--- src/rtl/mips_pkg.sv ---
// Shared types and constants for the MIPS program loader: FSM states, error codes, HALT opcode.
package mips_pkg;

    typedef enum logic [2:0] {
        ST_HDR   = 3'd0,
        ST_LOAD  = 3'd1,
        ST_CSUM  = 3'd2,
        ST_START = 3'd3,
        ST_RUN   = 3'd4,
        ST_DONE  = 3'd5,
        ST_ERR   = 3'd6
    } state_e;

    localparam logic [1:0] ERR_NONE = 2'd0;
    localparam logic [1:0] ERR_LEN  = 2'd1;
    localparam logic [1:0] ERR_CSUM = 2'd2;
    localparam logic [1:0] ERR_HALT = 2'd3;

    localparam logic [5:0] OP_HALT = 6'h3f;

endpackage

--- src/rtl/mips_byte_packer.sv ---
// Packs accepted host bytes into 32-bit words; word_vld_o pulses the cycle after the 4th byte.
// flush_i discards a partially assembled word and any pending word pulse.
module mips_byte_packer #(
    parameter int BYTE_BE = 1
) (
    input  logic        clk1,
    input  logic        rst,
    input  logic        flush_i,
    input  logic        byte_vld_i,
    input  logic [7:0]  byte_dat_i,
    output logic        word_vld_o,
    output logic [31:0] word_dat_o
);

    logic [1:0]  cnt_q, cnt_d;
    logic [31:0] sr_q, sr_d;
    logic [31:0] word_q, word_d;
    logic        vld_q, vld_d;
    logic [31:0] shifted;

    // Big-endian shifts bytes in from the bottom so the first byte ends in 31:24.
    assign shifted = (BYTE_BE != 0) ? {sr_q[23:0], byte_dat_i}
                                    : {byte_dat_i, sr_q[31:8]};

    always_comb begin
        cnt_d  = cnt_q;
        sr_d   = sr_q;
        word_d = word_q;
        vld_d  = 1'b0;
        if (flush_i) begin
            cnt_d = '0;
            sr_d  = '0;
        end else if (byte_vld_i) begin
            sr_d  = shifted;
            cnt_d = cnt_q + 2'd1;
            if (cnt_q == 2'd3) begin
                word_d = shifted;
                vld_d  = 1'b1;
            end
        end
    end

    always_ff @(posedge clk1 or posedge rst) begin
        if (rst) begin
            cnt_q  <= '0;
            sr_q   <= '0;
            word_q <= '0;
            vld_q  <= 1'b0;
        end else begin
            cnt_q  <= cnt_d;
            sr_q   <= sr_d;
            word_q <= word_d;
            vld_q  <= vld_d;
        end
    end

    assign word_vld_o = vld_q;
    assign word_dat_o = word_q;

endmodule

--- src/rtl/mips_prog_loader.sv ---
// Loads a length-prefixed, XOR-checksummed program into instruction memory, then starts
// the CPU and waits for HALTED. Header, address counter and checksum live here.
module mips_prog_loader
    import mips_pkg::*;
#(
    parameter int ADDR_W  = 10,
    parameter int BYTE_BE = 1
) (
    input  logic              clk1,
    input  logic              rst,
    input  logic              in_valid,
    input  logic [7:0]        in_data,
    output logic              in_ready,
    input  logic              clear,
    output logic              mem_we,
    output logic [ADDR_W-1:0] mem_addr,
    output logic [31:0]       mem_wdata,
    output logic              cpu_hold,
    output logic              cpu_start,
    input  logic              halted_i,
    output logic              busy,
    output logic              done,
    output logic              err,
    output logic [1:0]        err_code
);

    localparam logic [32:0] DEPTH = 33'd1 << ADDR_W;

    state_e              state_q, state_d;
    logic [ADDR_W-1:0]   idx_q, idx_d;
    logic [ADDR_W-1:0]   last_q, last_d;
    logic [31:0]         xor_q, xor_d;
    logic [1:0]          err_q, err_d;
    logic                stale_q, stale_d;

    logic                accept;
    logic                word_vld;
    logic [31:0]         word_dat;
    logic                len_ok;

    assign in_ready = !rst && (state_q == ST_HDR || state_q == ST_LOAD || state_q == ST_CSUM);
    assign accept   = in_valid && in_ready;

    mips_byte_packer #(.BYTE_BE(BYTE_BE)) u_packer (
        .clk1       (clk1),
        .rst        (rst),
        .flush_i    (clear),
        .byte_vld_i (accept),
        .byte_dat_i (in_data),
        .word_vld_o (word_vld),
        .word_dat_o (word_dat)
    );

    assign len_ok = (word_dat != '0) && ({1'b0, word_dat} <= DEPTH);

    always_comb begin
        state_d = state_q;
        idx_d   = idx_q;
        last_d  = last_q;
        xor_d   = xor_q;
        err_d   = err_q;
        stale_d = stale_q;
        if (clear) begin
            state_d = ST_HDR;
            idx_d   = '0;
            xor_d   = '0;
            err_d   = ERR_NONE;
            stale_d = 1'b0;
        end else begin
            case (state_q)
                ST_HDR: if (word_vld) begin
                    if (len_ok) begin
                        state_d = ST_LOAD;
                        // Last index is N-1; N = DEPTH truncates to 0 and wraps to all-ones.
                        last_d  = word_dat[ADDR_W-1:0] - ADDR_W'(1);
                    end else begin
                        state_d = ST_ERR;
                        err_d   = ERR_LEN;
                    end
                end
                ST_LOAD: if (word_vld) begin
                    xor_d = xor_q ^ word_dat;
                    if (idx_q == last_q) state_d = ST_CSUM;
                    else                 idx_d   = idx_q + ADDR_W'(1);
                end
                ST_CSUM: if (word_vld) begin
                    if (word_dat == xor_q) begin
                        state_d = ST_START;
                    end else begin
                        state_d = ST_ERR;
                        err_d   = ERR_CSUM;
                    end
                end
                ST_START: begin
                    state_d = ST_RUN;
                    // HALTED seen at start belongs to the previous program run.
                    stale_d = halted_i;
                end
                ST_RUN: begin
                    if (halted_i && !stale_q) state_d = ST_DONE;
                    else if (!halted_i)       stale_d = 1'b0;
                end
                default: ;
            endcase
        end
    end

    always_ff @(posedge clk1 or posedge rst) begin
        if (rst) begin
            state_q <= ST_HDR;
            idx_q   <= '0;
            last_q  <= '0;
            xor_q   <= '0;
            err_q   <= ERR_NONE;
            stale_q <= 1'b0;
        end else begin
            state_q <= state_d;
            idx_q   <= idx_d;
            last_q  <= last_d;
            xor_q   <= xor_d;
            err_q   <= err_d;
            stale_q <= stale_d;
        end
    end

    assign mem_we    = (state_q == ST_LOAD) && word_vld && !clear;
    assign mem_addr  = idx_q;
    assign mem_wdata = word_dat;
    assign cpu_start = (state_q == ST_START);
    assign cpu_hold  = !(state_q == ST_START || state_q == ST_RUN);
    assign busy      = (state_q == ST_LOAD) || (state_q == ST_CSUM) ||
                       (state_q == ST_START) || (state_q == ST_RUN);
    assign done      = (state_q == ST_DONE);
    assign err       = (state_q == ST_ERR);
    assign err_code  = err_q;

endmodule

--- config.mk ---
export PLATFORM = ihp-sg13g2
export DESIGN_NAME = mips_prog_loader
export DESIGN_NICKNAME = d
export VERILOG_FILES = /design/src/rtl/mips_pkg.sv /design/src/rtl/mips_byte_packer.sv /design/src/rtl/mips_prog_loader.sv
export SDC_FILE = /design/constraint.sdc
export NUM_CORES = 1
export LEC_CHECK = 0
export BUFFER_PORTS_ARGS = -buffer_cell sg13g2_buf_2
export CORE_MARGIN = 35
export CORE_UTILIZATION = 60
export CTS_BUF_LIST = sg13g2_buf_4
export DETAILED_ROUTE_END_ITERATION = 6
export PLACE_DENSITY = 0.94
export SYNTH_ARGS = -nofsm -noshare
export SYNTH_HDL_FRONTEND = slang
export SYNTH_SLANG_ARGS = --single-unit
export TNS_END_PERCENT = 50
--- constraint.sdc ---
create_clock -name clk1 -period 8.4 [get_ports clk1]
set_input_delay 0.84 -clock clk1 [delete_from_list [all_inputs] [get_ports clk1]]
set_output_delay 0.84 -clock clk1 [all_outputs]
set_load 0.005 [all_outputs]
* Word level (Yosys, flattened, before mapping)
Cells that the tools add are included.
W data, S select, Z words.
** Word-level totals
- Input bits :: 13
- Output and inout port bits :: 51
- Flip-flop bits (word level) :: 117
- Word-level logic and storage cells :: 99
** Cells by class
- Equality and inequality tests :: 19
- Muxes and demuxes :: 33
- $add $sub $neg :: 3
- $lt $le $gt $ge :: 1
- Bitwise logic cells :: 2
- Reduce and logical (&&, ||, !) cells :: 31
** Operator list (count)
- $mux W32 :: 3
- $mux W24 :: 2
- $mux W10 :: 4
- $eq A32 B32 Y1 :: 1
- $le A32 B11 Y1 const B :: 1
- $reduce_bool A32 Y1 :: 1
- $xor A32 B32 Y32 :: 1
- $mux W3 :: 8
- $ne A3 B3 Y1 const B :: 5
- $pmux W3 S5 :: 1
- $mux W2 :: 7
- $ne A3 B2 Y1 const B :: 4
- $add A10 B1 Y10 const B :: 1
- $eq A10 B10 Y1 :: 1
- $sub A10 B1 Y10 const B :: 1
- $eq A3 B3 Y1 const B :: 3
- $reduce_and A3 Y1 :: 3
- $eq A3 B2 Y1 const B :: 2
- $logic_and A1 B1 Y1 :: 6
- $logic_or A1 B1 Y1 :: 6
- $mux W1 :: 6
- $reduce_and A6 Y1 :: 1
- $reduce_bool A2 Y1 :: 3
- $reduce_bool A3 Y1 :: 2
- 13 further kinds :: 16

* Depth between registers and ports, before layout
Gate-level depths: netlist (run 1).
- Depth in word-level cells :: 7
- Depth in mapped cells :: 10
- Gate-level depth less buffers :: 6

* Modules after synthesis
A second synthesis (run 1) with hierarchy kept.
** Unflattened totals
- Cells, all modules :: 547
- Area total of the unflattened synthesis :: 10409.2 µm²
** Modules (own cells, without submodules)
- mips_prog_loader :: cells an instance 364, instances 1, area an instance 6092.7 µm², seq. area each 2841.4 µm²
- mips_byte_packer :: cells an instance 183, instances 1, area an instance 4316.5 µm², seq. area each 2890.3 µm²

* Worst setup path after synthesis (run 1)
Ideal clock, no wire load.
- Path kind :: input to register
- From :: input port rst
- To :: register u_packer.word_q[14] (netlist: u_packer.word_dat_o[14])
- Setup time :: 0.122 ns
- Stages :: 9
- Buffers on the path :: 3
- Data arrival time :: 3.656 ns
- Data required time :: 8.278 ns
- Path slack :: 4.622 ns
- Cell sequence :: inv_1 and2_1 and2_1 buf_2 nand2_1 nor3_1 buf_2 buf_4 mux2_1
** Between the ends
- Cells in the longest elaborated chain, start to end :: 4
** RTL lines
- start: declaration :: RTL line mips_prog_loader.sv:10 : input logic rst,
- $logic_not A1 Y1 (no source line)
- $logic_and A1 B1 Y1 :: RTL line mips_prog_loader.sv:41 : assign in_ready = !rst && (state_q == ST_HDR || state_q == ST_LOAD || state_q == ST_CSUM);
- net in_ready :: RTL line mips_prog_loader.sv:13 : output logic in_ready,
- $logic_and A1 B1 Y1 :: RTL line mips_prog_loader.sv:42 : assign accept = in_valid && in_ready;
- $reduce_and A3 Y1 (no source line)
- end signal: assignment :: RTL line mips_byte_packer.sv:52 : word_q <= word_d;
- end: declaration :: RTL line mips_byte_packer.sv:17 : logic [31:0] word_q, word_d;
The timed path passes the listed nets, and every way through them passes these cells.
A chain may end at the register's enable or synchronous reset.

* Final worst setup path (run 1)
- From :: input port clear
- To :: output port mem_we
** Between the ends
- Cells in the longest elaborated chain, start to end :: 2
** RTL lines
- start: declaration :: RTL line mips_prog_loader.sv:14 : input logic clear,
- $logic_not A1 Y1 :: RTL line mips_prog_loader.sv:126 : assign mem_we = (state_q == ST_LOAD) && word_vld && !clear;
- $logic_and A1 B1 Y1 :: RTL line mips_prog_loader.sv:126
- end: declaration :: RTL line mips_prog_loader.sv:15 : output logic mem_we,
No other way between the ends.

==> results of run 1 <==
[kinds of logic after synthesis]
group	after synthesis	synth area share, %
AO/OA/AOI/OAI	56	5.090
flip-flops	117	54.14
AND/OR/NAND/NOR	218	17.28
XOR/XNOR	92	12.61
buffers and inverters	46	4.353
multiplexers	38	6.530
[report_power, final]
group          internal, mW  switching (mW)
combinational        0.0166          0.0324
sequential            0.760         0.00480
clock                 0.216           0.163
total                 0.993           0.200
[worst min-delay path by stage]
| stage | endpoint | slack (ns) | depth (start not counted) |
|---|---|---|---|
| 2_1_floorplan | last_q[3]$_DFFE_PP0P_ | 0.27 | 2 |
| 3_3_place_gp | last_q[9]$_DFFE_PP0P_ | 0.28 | 2 |
| 3_5_place_dp | last_q[0]$_DFFE_PP0P_ | 0.29 | 2 |
| 4_1_cts | last_q[0]$_DFFE_PP0P_ | 0.30 | 2 |
| 5_1_grt | last_q[1]$_DFFE_PP0P_ | 0.32 | 2 |
| 6_report | last_q[0]$_DFFE_PP0P_ | 0.30 | 2 |
[worst register-to-register path: stages, from the launching register on]
cell,delay (ns)
dfrbpq_1,0.24
a21oi_1,0.21
and2_1,0.17
and2_1,0.13
nand2_1,0.09
nor3_1,0.28
buf_1,0.30
buf_1,0.26
mux2_2,0.23
[state kept, by name (all words and copies together), names as in the netlist]
register             flops
u_packer.word_dat_o     32
stale_q                  1
last_q                  10
u_packer.sr_q           24
u_packer.cnt_q           2
xor_q                   32
u_packer.word_vld_o      1
mem_addr                10
state_q                  3
err_code                 2
[through the flow]
stage	power, mW	util, %	instances	setup slack [ns]
after floorplan	0.8075	-	567	4.622
after global placement	0.8164	65.36	645	5.964
after detailed placement	0.8200	65.36	645	5.875
after CTS	1.190	69.88	705	6.056
after global routing	1.224	69.88	705	6.008
final	1.193	69.88	705	6.031
[Yosys cell counts, types with 3 or more instances]
master    number  area [um2]
nand2b_1       3       27.22
mux2_1        37       671.3
nor3_1         8       72.58
o21ai_1       14       127.0
nand2_1       94       682.2
a221oi_1       3       43.55
nor2_1        50       362.9
dfrbpq_1     117        5732
xor2_1        50       725.8
and2_1        11       99.79
nand4_1       16       174.2
buf_4         10       145.2
a21o_1         4       50.80
nor2b_1        7       63.50
inv_1          7       38.10
nand3_1        6       54.43
xnor2_1       42       609.6
nor4_1        10       108.9
buf_1         20       145.2
a21oi_1       35       317.5
buf_2          7       63.50
[per-layer routing]
metal   track usage (%)  routed length [um]  vias to the layer above
Metal5                0                   9                        -
Metal4           0.5423                1355                        4
Metal3            10.62                9367                      218
Metal2            18.76               11860                     2225
Metal1                -                   -                     2244
[layout make-up]
cell class | instances | area, um2 | share of cell area (%)
flip-flops and latches | 117 | 5732 | 48.17
multi-input cells | 404 | 4394 | 36.93
repair buffers | 117 | 963.4 | 8.097
clock buffers | 49 | 711.2 | 5.977
clock inverters | 11 | 59.88 | 0.5032
inverters | 7 | 38.10 | 0.3202
==> key figures, run 1 <==
Power
  – Power per cell area: ~100 mW/mm2
  – Maximum vdd drop: 833.0 uV
  – Leak: 394.3 nW

Setup path
  – CP Data Arrival Time: 1.53 ns
  – Critical path depth in cells: 5
  – R2R depth: 8
  – FF-to-FF Start: state_q[0]$_DFFE_PP0P_
  – CP startpoint kind: primary input
  – Critical-path top delay cell: buf_1
  – Crit path kind: primary input to output pin
  – Data required, critical path: ~7.6 ns
  – CP dominant cell by count: buf_2
  – Worst-path cell chain: buf_2 -> buf_1 -> inv_1 -> and2_1 -> buf_2
  – CP max stage delay: 0.24 ns
  – CP bufs+invs: 4
  – Worst Setup SP: clear
  – Crit path to: mem_we
  – FF-to-FF End: u_packer.word_dat_o[0]$_DFFE_PP0P_
  – Worst Setup End Kind: output pin
  – FF-to-FF setup slack: 6.37 ns
  – Worst-path maximum fanout: 8
  – Top delay family on crit path: buffers and inverters

CTS
  – Clock buffer depth: 3
  – Gates resized, CTS repair: 0
  – Clock-pin transition on the worst setup and hold timing paths: approximately 0.040 ns
  – # clock sinks: about 120
  – H-tree Lvls: 5
  – Root Buffer: buf_4
  – CTS tree: built
  – Inserted Clock Buffers: 49
  – Post-CTS Setup Bufs: 0
  – CTS Hold Bufs: 0
  – Worst-Skew Late Latency: 0.39 ns

Cells and area
  – Share of layout cells above drive strength 1: 16.88%
  – Fillers: 734
  – NumNets Final: 709
  – Area growth from synthesis to layout: 12.39%
  – Fin area: between 0.01 and 0.015 mm2
  – Ant diodes: 0
  – Most frequent cells in the layout: 117 x dfrbpq_1, 94 x nand2_1, 63 x buf_2, 54 x buf_1
  – Commonest non-fill, non-tap cell in the layout: dfrbpq_1

Place
  – Placed inst area: 0.01113 mm2
  – Post-DP HPWL: roughly 16000 um
  – GPL Wtd Cong: 0.5093
  – Port bufs: 63

Min path
  – Hold Startpoint: last_q[0]$_DFFE_PP0P_
  – Hold Path Class: flop to flop

Drt
  – Vias per cell: 6.654
  – Pre-antenna DRT Iters: 5
  – Drt total wl: between 20000 and 25000 um
  – DRC viols: 0
  – DR vias: 4691
  – Routed Antenna Nets: 0
  – DRC marker count from the first detailed-route iteration: approximately 260
  – Per-cell routed wire length: 32.05 um

STA
  – Final Skew: between 0.015 and 0.02 ns
  – Fin crit share: 28.20%
  – Max Clock Freq: 0.4222 GHz
  – Pins over their fanout limit: 1
  – # setup viols final: 0
  – Hold WS: 0.3013 ns
  – Fin. Hold Viols: 0
  – RSZ-0062 raised after global routing: false
  – Slew HR: 86.27%
  – Max-slew violations: 0
  – Minimum clock period: 2.369 ns
  – Slew @ Worst Pin: 0.3442 ns
  – Setup TNS: 0 ns

GRT
  – Antenna violations before repair: 0
  – GR Util All Layers: under 10%
  – Grt ovf: 0
  – Pin count of the biggest net entering global routing: 17
  – First-pass GRT wire length: 34320 um
  – Vias in the first global route: 4566

Floorplan
  – Well Taps: 0
  – Core box area: between 0.015 and 0.02 mm2
  – Initial Utilization: 62.18%
  – Die W: 202.8 um
  – Die area: between 0.04 and 0.05 mm2
  – Die Y-Extent: 202.8 um
  – Number of core rows: 34
  – Io pins: 64

Synth
  – Synthesis-stage register bit count: between 100 and 150
  – Synth warn: 1
  – Unique masters post-synth: 33
  – Gate Count Post-Synth: about 570
  – Mean Syn Cell Area: 18.67 um2
  – Synth Flop Type: dfrbpq_1
  – Register area share after synthesis: between 50 and 60%
  – Mapped Nets: 580
  – Synthesized area: 0.01059 mm2

Run
  – # Max-Cap Violations: 0

Status
  – Violated checks: max-fanout violations
  – Status: finished with violations
Power figures use the tool's default switching activity.
==> inputs of run 2 (changes only) <==
Settings changed: CORE_UTILIZATION 60 to 54, PLACE_DENSITY 0.94 to 0.89.
Clock period 8.4 ns to 2.02 ns, I/O delays scaled along.
==> run 2 against run 1 <==
Routed wire length decreased by 3.5%. Clock skew down 0.0024 ns. Worst setup slack got worse by 5.8 ns. Sequential share of layout area shrank 0.56 points. The run still ends with max-fanout violations unresolved. Via count decreased by 2.6%. Clock power rose to 4.2 times the previous value. Register-to-register slack got worse by 6.2 ns. Global-route usage decreased by 0.73 points. Non-clock buffer count grew 11. Core utilization decreased by 6.5 points. Critical endpoint is now u_packer.word_dat_o[0]$_DFFE_PP0P_.
==> key figures, run 2 (synthesized netlist as in run 1, its figures left out) <==
Status
  – Status: finished with violations
  – Violated checks: max-fanout violations

Min path
  – Hold Startpoint: in_data[6]
  – Hold EP: u_packer.sr_q[6]$_DFFE_PP0P_
  – Hold Path Class: primary input to flop
  – Worst hold stages: 3

Floorplan
  – Number of core rows: 36
  – Die area: 0.04411 mm2
  – Die W: ~210 um
  – Well Taps: 0
  – Die Y-Extent: 210.0 um
  – Initial Utilization: 55.70%
  – Core box area: 0.01901 mm2
  – Io pins: 64

Drt
  – Drt total wl: 21810 um
  – Routed Antenna Nets: 0
  – Pre-antenna DRT Iters: 4
  – DRC viols: 0
  – DR vias: 4568
  – Vias per cell: 6.380
  – DRC marker count from the first detailed-route iteration: 257
  – Per-cell routed wire length: 30.46 um

Cells and area
  – Final Non-Filler Cells: about 720
  – Fillers: 885
  – Ant diodes: 0
  – Area growth from synthesis to layout: 13.71%
  – Final core occ: around 63%
  – Commonest non-fill, non-tap cell in the layout: dfrbpq_1
  – Fin area: 0.01204 mm2
  – NumNets Final: 720
  – Most frequent cells in the layout: 117 x dfrbpq_1, 94 x nand2_1, 63 x buf_2, 59 x buf_1
  – Share of layout cells above drive strength 1: 16.76%

Place
  – Placed instance count: 650
  – Post-DP HPWL: 16420 um
  – Dpl ws: 0.2205 ns
  – GPL Wtd Cong: 0.5216
  – Port bufs: 63
  – Placed inst area: 0.01117 mm2

STA
  – Fin. Hold Viols: 0
  – Max-slew violations: 0
  – Minimum clock period: 1.827 ns
  – Max Clock Freq: 0.5473 GHz
  – Pins over their fanout limit: 1
  – Hold WS: 0.01488 ns
  – RSZ-0062 raised after global routing: false
  – Final Worst Setup Slack: 0.1928 ns
  – Slew HR: 81.53%
  – Setup TNS: 0 ns
  – Final Skew: 0.01403 ns
  – Slew @ Worst Pin: 0.4632 ns
  – Fin crit share: 90.45%
  – # setup viols final: 0

CTS
  – Worst-Skew Late Latency: 0.38 ns
  – Clock buffer depth: 3
  – # clock sinks: 117
  – H-tree Lvls: 5
  – Inserted Clock Buffers: 49
  – CTS tree: built
  – Root Buffer: buf_4
  – Clock-pin transition on the worst setup and hold timing paths: 0.03 ns
  – Gates resized, CTS repair: 0

Setup path
  – Worst Setup End Kind: flop
  – FF-to-FF Start: state_q[1]$_DFFE_PP0P_
  – CP bufs+invs: 2
  – Data required, critical path: between 2 and 2.5 ns
  – CP startpoint kind: flop
  – CP Data Arrival Time: 2.08 ns
  – Crit path kind: flop to flop
  – FF-to-FF End: u_packer.word_dat_o[0]$_DFFE_PP0P_
  – Worst Setup SP: state_q[1]$_DFFE_PP0P_
  – Worst-path maximum fanout: 8
  – CP max stage delay: ~0.26 ns
  – FF-to-FF setup slack: about 0.19 ns
  – Top delay family on crit path: simple AND/OR/NAND/NOR gates
  – R2R depth: 8
  – Critical-path top delay cell: buf_1
  – Worst-path cell chain: a21oi_1 -> and2_1 -> and2_1 -> nand2_1 -> nor3_1 -> buf_1 -> buf_1 -> mux2_2

GRT
  – Vias in the first global route: 4626
  – GR Util All Layers: 6.519%
  – Antenna violations before repair: 0
  – Grt ovf: 0
  – Pin count of the biggest net entering global routing: 17
  – First-pass GRT wire length: 33730 um

Power
  – Leak: 512.9 nW
  – Power per cell area: a little over 400 mW/mm2
  – Maximum vdd drop: 4914 uV
  – Total power: roughly 5 mW

Run
  – # Max-Cap Violations: 0
[run 2: cell type report]
type / instances / area (um2) / area share (%)
flip-flops and latches: 117 / 5732 / 47.61
multi-input cells: 404 / 4394 / 36.50
repair buffers: 128 / 1098 / 9.118
clock buffers: 49 / 711.2 / 5.908
clock inverters: 11 / 59.88 / 0.4974
inverters: 7 / 43.55 / 0.3617
[run 2: power by group]
group / total [mW] / internal [mW] / switching (mW)
clock: 1.58 / 0.899 / 0.679
sequential: 3.18 / 3.16 / 0.0199
combinational: 0.205 / 0.0763 / 0.129
total: 4.96 / 4.13 / 0.827
[run 2: tightest hold or removal path, delay by kind of cell]
| kind | cells | cell delay [ns] |
|---|---|---|
| AOI/OAI and AO/OA | 1 | 0.05 |
| buffers and inverters | 1 | 0.07 |
| and+or+nand+nor | 1 | 0.03 |
[run 2: how the worst max path moves through the flow]
stage                     slack, ns                             endpoint  depth (start not counted)
after detailed placement       0.22   u_packer.word_dat_o[0]$_DFFE_PP0P_                          8
after CTS                      0.20   u_packer.word_dat_o[0]$_DFFE_PP0P_                          8
after global routing           0.03   u_packer.word_dat_o[0]$_DFFE_PP0P_                          8
after global placement         0.36   u_packer.word_dat_o[0]$_DFFE_PP0P_                          8
final                          0.19   u_packer.word_dat_o[0]$_DFFE_PP0P_                          8
after floorplan                0.27  u_packer.word_dat_o[14]$_DFFE_PP0P_                          9
[run 2: timing repair]
action,4_1_cts,5_1_grt
setup buffers,0,0
endpoints found under the hold margin,3,3
hold buffers,3,3
[run 2: layer usage]
layer,track usage (%),wire [um]
Metal2,16.43,11400
Metal3,10.11,9459
Metal4,0.2036,910
Metal5,0,38
==> inputs of run 3 (changes only) <==
Settings changed: CORE_ASPECT_RATIO set to 0.75, PLACE_DENSITY 0.89 to 0.9, SLEW_MARGIN set to 20, SYNTH_HIERARCHICAL set to 1.
==> run 3 against run 2 <==
The run still ends with max-fanout violations unresolved. Sequential cell count unchanged. Routed wire length increased by 0.17%. Final cell count shrank 1.4%. Sequential power about the same. Sequential share of layout area grew 0.050 points. Synthesized area is 1.7% lower. Combinational power grew 4%. Critical endpoint is now last_q[2]$_DFFE_PP0P_. Highest routed layer unchanged.
==> key figures, run 3 <==
Synth
  – Mapped Nets: 560
  – Register area share after synthesis: 55.06%
  – Synth top cells by count: 117 x dfrbpq_1, 72 x nand2_1, 55 x nor2_1
  – Synth top area cells: dfrbpq_1 55%, mux2_1 6.8%, xnor2_1 6.6%
  – Mean Syn Cell Area: 19.03 um2
  – Synthesis-stage register bit count: 117
  – Leading area contributor after synthesis: dfrbpq_1
  – Unique masters post-synth: 30
  – Synth top area share: 55.06%
  – Synthesized area: 0.01041 mm2
  – Synth Flop Type: dfrbpq_1
  – Synth warn: 4
  – Gate Count Post-Synth: 547
  – Most common cell in the netlist: dfrbpq_1

GRT
  – GR Layer Usage Metal3: between 10 and 15%
  – First-pass GRT wire length: about 33000 um
  – Metal2 Usage GRT: 15.25%
  – Metal4 usage: 0.3133%
  – Pin count of the biggest net entering global routing: 17
  – Antenna violations before repair: 0
  – GR Util All Layers: 6.592%
  – Grt ovf: 0
  – Vias in the first global route: 4569
  – GR peak layer: Metal2

Status
  – Violated checks: max-fanout violations
  – Status: finished with violations

Power
  – Total power: 4.948 mW
  – Power per cell area: 411.4 mW/mm2
  – Leak: approximately 500 nW
  – Maximum vdd drop: approximately 4000 uV

CTS
  – Clock buffer depth: 3
  – Root Buffer: buf_4
  – H-tree Lvls: 5
  – Worst-Skew Late Latency: 0.39 ns
  – CTS tree: built
  – Inserted Clock Buffers: 49
  – Clock-pin transition on the worst setup and hold timing paths: 0.03 ns
  – # clock sinks: roughly 120
  – Gates resized, CTS repair: 0

Floorplan
  – Io pins: between 60 and 70
  – Die Y-Extent: 190.2 um
  – Number of core rows: 31
  – Die W: 230.3 um
  – Core box area: 0.01873 mm2
  – Well Taps: 0
  – Die area: 0.04382 mm2
  – Initial Utilization: a little under three fifths

Min path
  – Worst hold stages: 2
  – Hold Startpoint: clear
  – Hold Path Class: primary input to flop
  – Hold EP: u_packer/word_vld_o$_DFF_PP0_

STA
  – RSZ-0062 raised after global routing: false
  – Setup TNS: 0 ns
  – Final Skew: 0.01098 ns
  – Pins over their fanout limit: 1
  – Max-slew violations: 0
  – Slew HR: 87.06%
  – Slew @ Worst Pin: 0.3244 ns
  – Fin. Hold Viols: 0
  – Minimum clock period: 1.797 ns
  – Max Clock Freq: 0.5565 GHz
  – # setup viols final: 0
  – Fin crit share: 88.95%

Cells and area
  – Final core occ: 64.21%
  – Commonest non-fill, non-tap cell in the layout: dfrbpq_1
  – Fillers: around 860
  – Ant diodes: 0
  – Register Area: roughly 0.0057 mm2
  – Most frequent cells in the layout: 117 x dfrbpq_1, 72 x nand2_1, 65 x buf_2, 55 x nor2_1, 49 x buf_4
  – Share of layout cells above drive strength 1: between 15 and 20%
  – NumNets Final: 710
  – Area growth from synthesis to layout: 15.53%
  – Multi-input logic area: approximately 0.0044 mm2

Setup path
  – Worst Setup End Kind: flop
  – CP startpoint kind: flop
  – FF-to-FF setup slack: 0.22 ns
  – FF-to-FF Start: u_packer/word_dat_o[2]$_DFFE_PP0P_
  – FF-to-FF End: last_q[2]$_DFFE_PP0P_
  – Worst-path maximum fanout: 7
  – Crit path kind: flop to flop
  – Data required, critical path: 2.29 ns
  – R2R depth: 6
  – CP Data Arrival Time: 2.06 ns

Place
  – GPL Wtd Cong: 0.5285
  – Post-DP HPWL: 16430 um
  – Port bufs: 63

Run
  – # Max-Cap Violations: 0

Drt
  – DRC marker count from the first detailed-route iteration: 196
  – Routed Antenna Nets: 0
  – Per-cell routed wire length: 30.94 um
  – Metal2 wire length: 10790 um
  – Pre-antenna DRT Iters: 4
  – DR vias: 4508
  – Vias per cell: 6.385
  – Metal3 wire length: 10140 um
  – Metal4 Wirelength: 906 um
  – Drt total wl: 21840 um
  – DRC viols: 0
[run 3: worst max-delay path, cell delays in order (launching register included)]
cell and delay (ns):
dfrbpq_1 0.25, or4_1 0.29, nor4_2 0.24, xnor2_1 0.27, nand4_1 0.26, buf_1 0.21, mux2_1 0.17
[run 3: what timing repair did]
| item | 4_1_cts | 5_1_grt |
|---|---|---|
| endpoints found under the setup margin | 0 | 0 |
| hold buffers | 4 | 5 |
| hold endpoints to repair | 4 | 8 |
| setup buffers | 0 | 0 |
[run 3: how the worst max path moves through the flow]
stage	from	endpoint	slack [ns]
4_1_cts	u_packer/word_dat_o[2]$_DFFE_PP0P_	last_q[2]$_DFFE_PP0P_	0.22
3_3_place_gp	u_packer/word_dat_o[2]$_DFFE_PP0P_	last_q[6]$_DFFE_PP0P_	0.27
6_report	u_packer/word_dat_o[2]$_DFFE_PP0P_	last_q[2]$_DFFE_PP0P_	0.22
5_1_grt	u_packer/word_dat_o[2]$_DFFE_PP0P_	last_q[2]$_DFFE_PP0P_	0.1
3_5_place_dp	u_packer/word_dat_o[2]$_DFFE_PP0P_	last_q[4]$_DFFE_PP0P_	0.23
2_1_floorplan	rst	u_packer/word_dat_o[0]$_DFFE_PP0P_	0.22
[run 3: power breakdown]
group	total [mW]	internal, mW	switching (mW)
combinational	0.213	0.0853	0.128
sequential	3.17	3.16	0.0167
clock	1.56	0.898	0.661
[run 3: layout make-up]
| class | instances | share of cell area [%] |
|---|---|---|
| clock buffer | 49 | 5.914 |
| timing repair buffer | 123 | 9.219 |
| clock inverter | 11 | 0.4979 |
| multi-input combinational | 395 | 36.20 |
| sequential | 117 | 47.66 |
| inverter | 11 | 0.5130 |
[run 3: cell families after synthesis]
group           synth area share, %
simple gates                  17.90
flops                         55.06
xor+xnor                      12.83
compound gates                4.288
mux                           6.798
buf+inv                       3.120
[run 3: per-stage QoR]
stage	cell area, um2	setup slack (ns)	hold WS [ns]	std cells
final	12030	0.2232	0.09865	706
after global routing	12030	0.09900	0.06567	706
after CTS	11940	0.2169	0.0007335	701
after detailed placement	11110	0.2284	0.2925	637
after global placement	11110	0.2722	0.2844	637
after floorplan	10410	0.2154	0.2722	547
[run 3: metal layers]
layer,vias to the layer above,share of wire (%)
Metal5,-,0.046
Metal3,165,46
Metal2,2106,49
Metal1,2233,-
Metal4,4,4.1
